## config.mk

```make
export PLATFORM = ihp-sg13g2
export DESIGN_NAME = vga_timing_gen
export DESIGN_NICKNAME = d
export VERILOG_FILES = /design/src/rtl/vga_pkg.sv /design/src/rtl/vga_pix_div.sv /design/src/rtl/vga_timing_gen.sv
export SDC_FILE = /design/constraint.sdc
export NUM_CORES = 1
export LEC_CHECK = 0
export BUFFER_PORTS_ARGS = -buffer_cell sg13g2_buf_2
export CORE_MARGIN = 24
export CORE_UTILIZATION = 25
export DETAILED_ROUTE_END_ITERATION = 8
export GPL_ROUTABILITY_DRIVEN = 0
export GPL_TIMING_DRIVEN = 0
export PLACE_DENSITY = 0.49
export SYNTH_ARGS = -nofsm -noshare
export SYNTH_HDL_FRONTEND = slang
export SYNTH_SLANG_ARGS = --single-unit
export TNS_END_PERCENT = 50
```

## constraint.sdc

```tcl
create_clock -name clk -period 2.4 [get_ports clk]
set_input_delay 0.48 -clock clk [delete_from_list [all_inputs] [get_ports clk]]
set_output_delay 0.48 -clock clk [all_outputs]
set_load 0.02 [all_outputs]
```

## src/rtl/vga_pkg.sv

```systemverilog
// Shared 640x480@60 raster constants, coordinate width and sprite-window type,
// used by the timing generator and the downstream sprite stage.
package vga_pkg;

  localparam int COORD_W = 10;

  localparam int VGA_HPIXELS = 800;
  localparam int VGA_VLINES  = 521;
  localparam int VGA_HSP     = 128;
  localparam int VGA_VSP     = 2;
  localparam int VGA_HBP     = 144;
  localparam int VGA_HFP     = 784;
  localparam int VGA_VBP     = 31;
  localparam int VGA_VFP     = 511;

  typedef logic [COORD_W-1:0] coord_t;

  typedef struct packed {
    coord_t hbp;
    coord_t hfp;
    coord_t vbp;
    coord_t vfp;
  } win_t;

  // Half-open interval test lo <= v < hi, matching the sprite stage compares.
  function automatic logic in_span(input coord_t v, input coord_t lo, input coord_t hi);
    return (v >= lo) && (v < hi);
  endfunction

endpackage

```

## src/rtl/vga_pix_div.sv

```systemverilog
// Pixel-rate divider: pix_en is a registered one-clk strobe, high in the
// cycle the divide counter sits at CLK_DIV-1 (constantly high for CLK_DIV=1).
module vga_pix_div #(
  parameter int CLK_DIV = 2
) (
  input  logic clk,
  input  logic rst_n,
  output logic pix_en
);

  localparam int DIV_W = (CLK_DIV > 1) ? $clog2(CLK_DIV) : 1;
  localparam logic [DIV_W-1:0] DIV_LAST = DIV_W'(CLK_DIV - 1);

  logic [DIV_W-1:0] div_q, div_d;
  logic             pix_en_q, pix_en_d;

  always_comb begin
    div_d    = (div_q == DIV_LAST) ? '0 : div_q + 1'b1;
    pix_en_d = (div_d == DIV_LAST);
  end

  always_ff @(posedge clk or negedge rst_n) begin
    if (!rst_n) begin
      div_q    <= '0;
      pix_en_q <= 1'b0;
    end else begin
      div_q    <= div_d;
      pix_en_q <= pix_en_d;
    end
  end

  assign pix_en = pix_en_q;

endmodule

```

## src/rtl/vga_timing_gen.sv

```systemverilog
// 640x480@60 VGA raster timing plus a frame-synchronous sprite-window register set.
// Define VGA_FRAME_CNT_EN to add the 16-bit frame_cnt output and its counter.
module vga_timing_gen
  import vga_pkg::*;
#(
  parameter int CLK_DIV = 2,
  parameter int HPIXELS = VGA_HPIXELS,
  parameter int VLINES  = VGA_VLINES,
  parameter int HSP     = VGA_HSP,
  parameter int VSP     = VGA_VSP,
  parameter int HBP     = VGA_HBP,
  parameter int HFP     = VGA_HFP,
  parameter int VBP     = VGA_VBP,
  parameter int VFP     = VGA_VFP
) (
  input  logic               clk,
  input  logic               rst_n,
  output logic               pix_en,
  output logic [COORD_W-1:0] hc,
  output logic [COORD_W-1:0] vc,
  output logic               hsync,
  output logic               vsync,
  output logic               vidon,
  output logic               frame_start,
  input  logic               win_wr,
  input  logic [COORD_W-1:0] win_hbp_i,
  input  logic [COORD_W-1:0] win_hfp_i,
  input  logic [COORD_W-1:0] win_vbp_i,
  input  logic [COORD_W-1:0] win_vfp_i,
  output logic [COORD_W-1:0] hbp,
  output logic [COORD_W-1:0] hfp,
  output logic [COORD_W-1:0] vbp,
  output logic [COORD_W-1:0] vfp,
  output logic               win_busy
`ifdef VGA_FRAME_CNT_EN
  ,
  output logic [15:0]        frame_cnt
`endif
);

  localparam coord_t H_LAST = coord_t'(HPIXELS - 1);
  localparam coord_t V_LAST = coord_t'(VLINES - 1);
  localparam coord_t HSP_C  = coord_t'(HSP);
  localparam coord_t VSP_C  = coord_t'(VSP);
  localparam coord_t HBP_C  = coord_t'(HBP);
  localparam coord_t HFP_C  = coord_t'(HFP);
  localparam coord_t VBP_C  = coord_t'(VBP);
  localparam coord_t VFP_C  = coord_t'(VFP);
  localparam win_t   WIN_RST = {HBP_C, HFP_C, VBP_C, VFP_C};

  logic   pix_en_w;
  coord_t hc_q, hc_d, vc_q, vc_d;
  logic   hsync_q, hsync_d, vsync_q, vsync_d, vidon_q, vidon_d;
  logic   frame_start_q, frame_start_d;
  win_t   win_in, win_act_q, win_act_d, win_pend_q, win_pend_d;
  logic   win_busy_q, win_busy_d;

  vga_pix_div #(.CLK_DIV(CLK_DIV)) u_pix_div (
    .clk    (clk),
    .rst_n  (rst_n),
    .pix_en (pix_en_w)
  );

  assign win_in = {win_hbp_i, win_hfp_i, win_vbp_i, win_vfp_i};

  // Syncs and vidon decode from the next coordinates so they register alongside hc/vc.
  always_comb begin
    hc_d = hc_q;
    vc_d = vc_q;
    if (pix_en_w) begin
      if (hc_q == H_LAST) begin
        hc_d = '0;
        vc_d = (vc_q == V_LAST) ? '0 : vc_q + 1'b1;
      end else begin
        hc_d = hc_q + 1'b1;
      end
    end
    frame_start_d = pix_en_w && (hc_q == H_LAST) && (vc_q == V_LAST);
    hsync_d       = !(hc_d < HSP_C);
    vsync_d       = !(vc_d < VSP_C);
    vidon_d       = in_span(hc_d, HBP_C, HFP_C) && in_span(vc_d, VBP_C, VFP_C);
  end

  // A write landing on the frame_start cycle goes straight to the active set.
  always_comb begin
    win_act_d  = win_act_q;
    win_pend_d = win_pend_q;
    win_busy_d = win_busy_q;
    if (frame_start_q) begin
      if (win_wr) begin
        win_act_d = win_in;
      end else if (win_busy_q) begin
        win_act_d = win_pend_q;
      end
      win_busy_d = 1'b0;
    end else if (win_wr) begin
      win_pend_d = win_in;
      win_busy_d = 1'b1;
    end
  end

  always_ff @(posedge clk or negedge rst_n) begin
    if (!rst_n) begin
      hc_q          <= H_LAST;
      vc_q          <= V_LAST;
      hsync_q       <= 1'b1;
      vsync_q       <= 1'b1;
      vidon_q       <= 1'b0;
      frame_start_q <= 1'b0;
      win_act_q     <= WIN_RST;
      win_pend_q    <= WIN_RST;
      win_busy_q    <= 1'b0;
    end else begin
      hc_q          <= hc_d;
      vc_q          <= vc_d;
      hsync_q       <= hsync_d;
      vsync_q       <= vsync_d;
      vidon_q       <= vidon_d;
      frame_start_q <= frame_start_d;
      win_act_q     <= win_act_d;
      win_pend_q    <= win_pend_d;
      win_busy_q    <= win_busy_d;
    end
  end

`ifdef VGA_FRAME_CNT_EN
  logic [15:0] frame_cnt_q, frame_cnt_d;

  always_comb begin
    frame_cnt_d = frame_cnt_q + 16'(frame_start_d);
  end

  always_ff @(posedge clk or negedge rst_n) begin
    if (!rst_n) begin
      frame_cnt_q <= '0;
    end else begin
      frame_cnt_q <= frame_cnt_d;
    end
  end

  assign frame_cnt = frame_cnt_q;
`endif

  assign pix_en      = pix_en_w;
  assign hc          = hc_q;
  assign vc          = vc_q;
  assign hsync       = hsync_q;
  assign vsync       = vsync_q;
  assign vidon       = vidon_q;
  assign frame_start = frame_start_q;
  assign hbp         = win_act_q.hbp;
  assign hfp         = win_act_q.hfp;
  assign vbp         = win_act_q.vbp;
  assign vfp         = win_act_q.vfp;
  assign win_busy    = win_busy_q;

endmodule

```

==> results of run 1 <==
[power groups by stage]
stage / registers, mW / clock network (mW) / logic (mW)
after floorplan: 2.55 / 0 / 0.136
after global placement: 2.55 / 0 / 0.289
after detailed placement: 2.54 / 0 / 0.310
after CTS: 2.52 / 1.57 / 0.312
after global routing: 2.53 / 1.64 / 0.340
final: 2.52 / 1.53 / 0.303
[critical path, cell delays in order (launching register included)]
cell	delay (ns)
dfrbpq_1	0.19
nand2b_2	0.17
nor4_2	0.34
nand3_1	0.32
nor3_1	0.16
xnor2_1	0.12
a221oi_1	0.18
[metrics by stage]
| stage | hold slack [ns] | instance area (µm²) | setup WS (ns) | power, mW |
|---|---|---|---|---|
| 2_1_floorplan | 0.256 | 8520 | 1.04 | 2.69 |
| 3_3_place_gp | 0.268 | 9500 | 0.274 | 2.83 |
| 3_5_place_dp | 0.274 | 9810 | 0.570 | 2.85 |
| 4_1_cts | 0.280 | 10600 | 0.741 | 4.41 |
| 5_1_grt | 0.295 | 10600 | 0.576 | 4.51 |
| 6_report | 0.280 | 10600 | 0.782 | 4.35 |
[area by class of cell]
cell class | count | area share, %
Clock inverter | 6 | 0.308
Clock buffer | 17 | 7.08
Timing Repair Buffer | 150 | 12.1
Buffer | 26 | 1.80
Sequential cell | 106 | 49.0
Inverter | 35 | 1.80
Multi-Input combinational cell | 307 | 27.9
[kinds of logic (layout without fill, tap and decap cells)]
| family | after synthesis | count (layout) |
|---|---|---|
| AND/OR/NAND/NOR | 155 | 155 |
| AO/OA/AOI/OAI | 115 | 115 |
| flip-flops | 106 | 106 |
| buffers and inverters | 61 | 234 |
| multiplexers | 21 | 21 |
| XOR/XNOR | 16 | 16 |
[metal layers]
metal	part of all wire, %	up-vias	wire (µm)	global-route usage (%)
Metal3	47	42	9600	8.73
Metal4	0.92	0	189	0
Metal5	0	-	0	0
Metal2	52	1700	10800	12.3
Metal1	-	2006	-	-
[flip-flops by register name, summed over array words and instances, names as in the netlist, 10 cells and up]
register and count:
vfp 10, vbp 10, hbp 10, hfp 10, vc 10, hc 10, win_pend_q 40
[cell usage after synthesis]
library cell    n
dfrbpq_1      106
o21ai_1        88
nand2_1        86
inv_1          35
buf_1          25
a21oi_1        24
nor2b_1        23
mux2_1         21
xnor2_1        13
nor2_1         11
nand3_1         6
nand4_1         5
nor3_1          5
nand2b_1        4
nor4_1          4
xor2_1          3
a22oi_1         2
and3_1          2
or2_2           2
or3_1           2
a221oi_1        1
and2_1          1
buf_2           1
nand2b_2        1
nor2_2          1
nor4_2          1
or2_1           1
[worst max path at each step]
stage / to
floorplan: vidon$_DFF_PN0_
global placement: vbp[9]$_DFFE_PN0P_
detailed placement: win_pend_q[10]$_DFFE_PN1P_
CTS: vidon$_DFF_PN0_
global route: vidon$_DFF_PN0_
finish: vidon$_DFF_PN0_
==> metrics.cfg, run 1 <==
[outcome]
status = complete, but fails checks
failed_checks = max-fanout violations

[clock_network]
hold_buffers = 0
cts_setup_buffers = 0
cts_resized = 0
h-tree-depth = 4
clk_path_buf_depth = 2
cts_inserted_buffers = 17
path_clk_slew_ns = 0.03
cts_tree = done
cts_root_buffer = buf_8
clk_latency_ns = 0.30
clock_sinks = 106

[sta]
fin_crit_sh_pct = 67.4
slew_viol_final = 0
layout_min_cycle_time_ns = 1.62
max_freq_mhz = 618
setup_tns_ns = 0
rsz0062_at_grt = no
hold_violations = 0
drv_fanout = 1
fin_worst_skew_ns = 0.00379
setup_viol = 0
worstMarginPinSlew_ns = 0.366
relSlewSlack_pct = 85.4

[layout]
antenna_cells = 0
layout.cells.most_common_list = buf_2, dfrbpq_1, o21ai_1
post-route-util_pct = 31.7
fin_cells = 647
layout-drive-gt1-share_pct = 20.2
nNetsFinal = 686
area_delta_synth_final_pct = 24.2
multi_input_area_um2 = 2950
final_common_cell = buf_2
fillers = 2219
ff_latch_area_um2 = 5190

[synthesis]
synth_comb_area_leader = simple AND/OR/NAND/NOR gates
synth_area_leader_cell = dfrbpq_1
syn_nets = 517
ys_seq_area_share_pct = 60.9
synth.area.top_cells = dfrbpq_1, o21ai_1, nand2_1, mux2_1, a21oi_1
synth_top_area_share_pct = 60.9
synthSimpleGateAreaFrac_pct = 15.1
postSynthRegisterBits = 106
synth_xor_area_share_pct = 2.72
synth-compound-area-share_pct = 12.3
synth_cells = 474
synth.avg_cell_area_um2 = 18.0
muxShareOfSynthArea_pct = 4.47
yosysWarnings = 1
netlist_area_um2 = 8520
synth_cell_types = 27

[floorplan]
initial_core_util_pct = 25.5
dieHeight_um = 233
nWellTaps = 0
die_w_um = 233
die_area_um2 = 54100
io_pins = 109
core_um2 = 33400
core.rowCount = 48

[placement]
dp_cells = 624
portBuffers = 108
detailed_place_hpwl_um = 16400

[min_path]
min_from = hc[0]$_DFF_PN1_
holdPathStages = 1
holdPathEnd = hc[0]$_DFF_PN1_
hp-class = reg -> reg

[detailed_routing]
wl_um = 20600
drc = 0
wl_per_cell_um = 31.8
first_iter_violations = 154
first_pass_iters = 4
vias = 3748
postRouteAntennaNets = 0
routed_via_density = 5.79

[pwr]
comb_power_share_pct = 7.0
p_sw_share_pct = 16.8
ir_drop_v = 0.00488
power.internal_mw = 3.62
p_leak_nw = 1490
p_per_area_nw_per_um2 = 411
switching_power_mw = 0.733
p_seq_share_pct = 57.9
clockPowerShare_pct = 35.1

[global_routing]
overflow = 0
grt_pass1_wl_um = 30900
grt_usage_pct = 5.17
grt_max_degree = 17
grt_pass1_vias = 4197
antenna_found_initial = 0

[setup_path]
reg2reg_from = hc[0]$_DFF_PN1_
cp-start-kind = flop
reg2reg_slack_ns = 0.78
r2r_end = vidon$_DFF_PN0_
cp-end-kind = flop
arrival_ns = 1.77
setup.worst_path.start = hc[0]$_DFF_PN1_
path_class = reg -> reg
critical_path_required_ns = 2.55
ff2ff_path_depth = 6
crit_fanout = 8

[run]
maxCapViolations = 0

(Power assumes the default switching activity.)
==> run 2: changes to the inputs <==
Settings changed: PLACE_DENSITY 0.49 to 0.5.
Clock period 2.4 ns to 1.4 ns, I/O delays scaled along.
==> run 2 against run 1 <==
The run still ends with max-fanout violations unresolved. Critical path type unchanged. Global-route usage is essentially flat. Sequential cell count is the same. Critical endpoint unchanged. Sequential power grew 71%. Maximum frequency grew 19%. Worst hold slack lost 0.15 ns. Cell area grew 1.0%. Clock-buffer cell count is the same. Clock skew shrank 0.00083 ns. First-iteration DRC count shrank 25%. Largest power group unchanged. Critical path depth grew 1. Combinational power grew 72%.
==> metrics.cfg, run 2 (synthesis results as in run 1) <==
[outcome]
status = complete, but fails checks
failed_checks = max-fanout violations

[clock_network]
clock_sinks = 106  ; unchanged
clk_latency_ns = 0.30  ; about the same
clk_path_buf_depth = 2  ; unchanged
cts_root_buffer = buf_8
cts_inserted_buffers = 17  ; unchanged
h-tree-depth = 4  ; unchanged
path_clk_slew_ns = 0.03  ; about the same
cts_tree = done
hold_buffers = 0  ; unchanged

[global_routing]
overflow = 0  ; unchanged
grt_pass1_wl_um = 31300  ; +1.4%
grt_pass1_vias = 4269  ; +1.7%
grt_max_degree = 17  ; unchanged
antenna_found_initial = 0  ; unchanged
grt_usage_pct = 5.21  ; +0.039 points

[detailed_routing]
wl_um = 20800  ; +0.82%
first_pass_iters = 5  ; +1
routed_via_density = 5.84  ; +0.79%
drc = 0  ; unchanged
wl_per_cell_um = 31.7  ; -0.56%
first_iter_violations = 115  ; -25%
postRouteAntennaNets = 0  ; unchanged
vias = 3830  ; +2.2%

[sta]
relSlewSlack_pct = 86.3  ; +0.93 points
setup_slack_ns = 0.0415  ; -0.740 ns
holdWs_ns = 0.128  ; -0.152 ns
drv_fanout = 1  ; unchanged
setup_viol = 0  ; unchanged
slew_viol_final = 0  ; unchanged
setup_tns_ns = 0  ; unchanged
worstMarginPinSlew_ns = 0.343  ; -0.0234 ns
max_freq_mhz = 736  ; +19%
fin_crit_sh_pct = 97.0  ; +30 points
rsz0062_at_grt = yes
layout_min_cycle_time_ns = 1.36  ; -0.260 ns
hold_violations = 0  ; unchanged
fin_worst_skew_ns = 0.00296  ; -0.000833 ns

[setup_path]
cp-start-kind = flop
r2r_end = vidon$_DFF_PN0_
cp-end-kind = flop
reg2reg_from = hc[1]$_DFF_PN1_
crit_chain = or2_2, nor4_2, nand3_1, buf_4, nor3_1, xnor2_1, a221oi_1
critical_path_required_ns = 1.55  ; -1.00 ns
ff2ff_path_depth = 7  ; +1
crit_fanout = 4  ; -4
endpoint = vidon$_DFF_PN0_
setup.worst_path.start = hc[1]$_DFF_PN1_
reg2reg_slack_ns = 0.04  ; -0.74 ns
arrival_ns = 1.51  ; -0.26 ns
worst_path_max_delay_cell = dfrbpq_1
max_stage_delay_ns = 0.20  ; -0.14 ns
path_class = reg -> reg

[layout]
fillers = 2212  ; -0.32%
nNetsFinal = 695  ; +1.3%
layout.cells.most_common_list = buf_2, dfrbpq_1, o21ai_1
area_delta_synth_final_pct = 25.5
antenna_cells = 0  ; unchanged
layout-drive-gt1-share_pct = 21.3  ; +1.1 points
largest_reg_flops = 40  ; unchanged
final_common_cell = buf_2
largest_register = win_pend_q
post-route-util_pct = 32.0  ; +0.32 points

[pwr]
power_mw = 7.48  ; +72%
p_per_area_nw_per_um2 = 699  ; +70%
ir_drop_v = 0.00921  ; +89%
p_leak_nw = 1480  ; -0.33%

[run]
maxCapViolations = 0  ; unchanged

[placement]
detailed_place_hpwl_um = 16600  ; +0.75%
portBuffers = 108  ; unchanged
place_ws_ns = -0.287  ; -0.856 ns

[min_path]
hp-class = in -> reg
min_from = win_hbp_i[4]

[floorplan]
die_area_um2 = 54100  ; unchanged
core.rowCount = 48  ; unchanged
initial_core_util_pct = 25.5  ; unchanged
io_pins = 109  ; unchanged
dieHeight_um = 233  ; unchanged
die_w_um = 233  ; unchanged
nWellTaps = 0  ; unchanged
core_um2 = 33400  ; unchanged

## run 2: worst min-delay path by stage
stage                            endpoint  slack [ns]  depth (start not counted)
3_3_place_gp              hc[0]$_DFF_PN1_        0.27                          1
4_1_cts        win_pend_q[29]$_DFFE_PN1P_        0.11                          2
6_report       win_pend_q[34]$_DFFE_PN1P_        0.13                          2
3_5_place_dp              hc[0]$_DFF_PN1_        0.27                          1
2_1_floorplan             hc[0]$_DFF_PN1_        0.26                          1
5_1_grt         win_pend_q[0]$_DFFE_PN1P_        0.10                          2
## run 2: critical path: cells and delay by family, from the launching register on
family / cells / cell delay, ns
AO/OA/AOI/OAI: 1 / 0.16
XOR/XNOR: 1 / 0.11
buffers and inverters: 1 / 0.12
flip-flops: 1 / 0.20
AND/OR/NAND/NOR: 4 / 0.62
## run 2: routing by layer
metal,vias up,wire length [µm],global-route usage (%)
Metal4,0,94,0.0160
Metal3,29,9910,8.94
Metal5,-,0,0
Metal1,2016,-,-
Metal2,1785,10800,12.2
## run 2: per-stage QoR
step | std cells | cell area [µm²]
2_1_floorplan | 474 | 8520
3_3_place_gp | 582 | 9500
3_5_place_dp | 624 | 9810
4_1_cts | 651 | 10600
5_1_grt | 656 | 10700
6_report | 656 | 10700
## run 2: repair_timing
action                                  in CTS  in global routing
setup buffers                                4                  5
endpoints found under the setup margin      19                 39
gates resized for setup                      4                  5
pin swaps                                    2                  3
## run 2: area by class of cell
class	count	area, µm²	area share (%)
flip-flops and latches	106	5190	48.6
multi-input cells	307	2970	27.7
repair buffers	159	1370	12.8
clock buffers	17	749	7.00
plain buffers	26	194	1.81
inverters	35	191	1.78
clock inverters	6	32.7	0.305
## run 2: report_power, final
part,internal (mW),total (mW),switching [mW]
logic,0.219,0.521,0.302
clock network,1.72,2.64,0.912
registers,4.26,4.32,0.0638
==> run 3: changes to the inputs <==
Settings changed: CORE_UTILIZATION 25 to 49, PLACE_DENSITY 0.5 to 0.84.
==> run 3 against run 2 <==
The run still ends with max-fanout violations unresolved. Core utilization increased by 30 points. Clock-buffer cell count unchanged. Register-to-register slack about the same. Worst hold slack got worse by 0.039 ns. Sequential cell count unchanged. Non-clock buffer count increased by 8. Cell area decreased by 2.7%. Global-route usage increased by 2.5 points. Worst setup slack improved by 0.0093 ns. First-iteration DRC count increased by 88%. Critical endpoint is now vsync$_DFF_PN1_. Largest power group unchanged.
==> metrics.cfg, run 3 (synthesis results as in run 1) <==
[run]
maxCapViolations = 0  ; unchanged

[detailed_routing]
first_iter_violations = 216  ; +88%
routed_via_density = 5.89  ; +0.96%
drc = 0  ; unchanged
wl_per_cell_um = 27.9  ; -12%
first_pass_iters = 4  ; -1
wl_um = 18500  ; -11%
vias = 3914  ; +2.2%
postRouteAntennaNets = 0  ; unchanged

[global_routing]
overflow = 0  ; unchanged
grt_usage_pct = 7.73  ; +2.5 points
grt_pass1_wl_um = 27700  ; -11%
grt_max_degree = 17  ; unchanged
antenna_found_initial = 0  ; unchanged
grt_pass1_vias = 4095  ; -4.1%

[setup_path]
ff2ff_path_depth = 8  ; +1
cp_common_cell = a22oi_1
critical_path_required_ns = 1.61  ; +0.06 ns
r2r_end = vsync$_DFF_PN1_
worst_path_max_delay_cell = nand4_1
path_class = reg -> reg
cp-start-kind = flop
reg2reg_from = hc[1]$_DFF_PN1_
crit_chain = or2_2, nor4_2, buf_2, buf_1, nand4_1, nor2_1, a22oi_1, a22oi_1
cp-end-kind = flop
max_stage_delay_ns = 0.24  ; +0.04 ns
reg2reg_slack_ns = 0.05  ; about the same
arrival_ns = 1.56  ; +0.05 ns
crit_fanout = 5  ; +1

[pwr]
p_per_area_nw_per_um2 = 618  ; -12%
power_mw = 6.43  ; -14%
ir_drop_v = 0.00821  ; -11%
p_leak_nw = 471  ; -68%

[outcome]
failed_checks = max-fanout violations
status = complete, but fails checks

[sta]
fin_worst_skew_ns = 0.00291  ; -0.0000487 ns
fin_crit_sh_pct = 96.4  ; -0.67 points
setup_viol = 0  ; unchanged
rsz0062_at_grt = yes
hold_violations = 0  ; unchanged
holdWs_ns = 0.0892  ; -0.0390 ns
max_freq_mhz = 741  ; +0.69%
relSlewSlack_pct = 85.8  ; -0.51 points
drv_fanout = 1  ; unchanged
layout_min_cycle_time_ns = 1.35  ; -0.00933 ns
worstMarginPinSlew_ns = 0.355  ; +0.0127 ns
slew_viol_final = 0  ; unchanged

[clock_network]
clk_latency_ns = 0.34  ; +0.04 ns
clk_path_buf_depth = 2  ; unchanged
hold_buffers = 0  ; unchanged
clock_sinks = 106  ; unchanged
cts_root_buffer = buf_4
cts_inserted_buffers = 17  ; unchanged
path_clk_slew_ns = 0.04  ; about the same
h-tree-depth = 4  ; unchanged
cts_tree = done

[layout]
nNetsFinal = 703  ; +1.2%
final_common_cell = buf_2
fillers = 880  ; -60%
post-route-util_pct = 61.6  ; +30 points
layout.cells.most_common_list = buf_2, dfrbpq_1, o21ai_1
final_area_um2 = 10400  ; -2.7%
area_delta_synth_final_pct = 22.1
largest_register = win_pend_q
layout-drive-gt1-share_pct = 21.2  ; -0.11 points
antenna_cells = 0  ; unchanged
largest_reg_flops = 40  ; unchanged

[min_path]
holdPathEnd = win_pend_q[7]$_DFFE_PN1P_
min_from = win_vfp_i[7]
hp-class = in -> reg
holdPathStages = 2  ; unchanged

[placement]
detailed_place_hpwl_um = 14400  ; -13%
dpl_cell_area_um2 = 9800  ; about the same
portBuffers = 108  ; unchanged

[floorplan]
die_w_um = 180  ; -23%
nWellTaps = 0  ; unchanged
core_um2 = 16900  ; -49%
dieHeight_um = 180  ; -23%
io_pins = 109  ; unchanged
initial_core_util_pct = 50.4  ; +25 points
die_area_um2 = 32400  ; -40%
core.rowCount = 34  ; -29%

==> run 3: layer usage <==
metal	up-vias	global-route usage (%)	wire, µm
Metal1	2024	-	-
Metal2	1822	20.5	10300
Metal3	68	11.3	7780
Metal4	0	0.156	404
Metal5	-	0	0
==> run 3: worst max-delay path by stage <==
stage | from | endpoint | slack, ns | cells after the start
2_1_floorplan | u_pix_div.pix_en$_DFF_PN0_ | vidon$_DFF_PN0_ | 0.04 | 6
3_3_place_gp | rst_n | hbp[2]$_DFFE_PN0P_ | -0.40 | 1
3_5_place_dp | hc[9]$_DFF_PN1_ | vidon$_DFF_PN0_ | -0.19 | 6
4_1_cts | hc[9]$_DFF_PN1_ | vidon$_DFF_PN0_ | -0.02 | 6
5_1_grt | vc[5]$_DFF_PN0_ | vsync$_DFF_PN1_ | -0.08 | 6
6_report | hc[1]$_DFF_PN1_ | vsync$_DFF_PN1_ | 0.05 | 8
==> run 3: cell type report <==
cell class                 instances  area [µm²]  area share (%)
timing repair buffer             167        1420            13.6
sequential                       106        5200            49.9
inverter                          35         191            1.83
clock buffer                      17         392            3.77
buffer                            26         196            1.88
multi-input combinational        307        2990            28.7
clock inverter                     6        32.7           0.314
==> run 3: worst max-delay path: cells and delay by family (launching register included) <==
family | cells | cell delay [ns]
flops | 1 | 0.21
compound gates | 2 | 0.15
buf+inv | 2 | 0.21
simple gates | 4 | 0.66
==> run 3: timing repair <==
item                                    CTS  global route
setup buffers                             6            12
endpoints found under the setup margin   20            15
pin swaps                                 2             6
gates resized for setup                   3             6
==> run 3: through the flow <==
step	std cells	setup slack, ns	TNS (ns)
4_1_cts	652	-0.0197	-0.0197
2_1_floorplan	474	0.0444	0
3_5_place_dp	623	-0.190	-4.70
5_1_grt	664	-0.0850	-0.193
3_3_place_gp	582	-0.396	-39.99
6_report	664	0.0508	0
==> run 3: where the power goes <==
| group | internal (mW) | switching, mW | total [mW] |
|---|---|---|---|
| combinational | 0.218 | 0.299 | 0.516 |
| sequential | 4.25 | 0.0663 | 4.32 |
| clock | 0.876 | 0.722 | 1.60 |
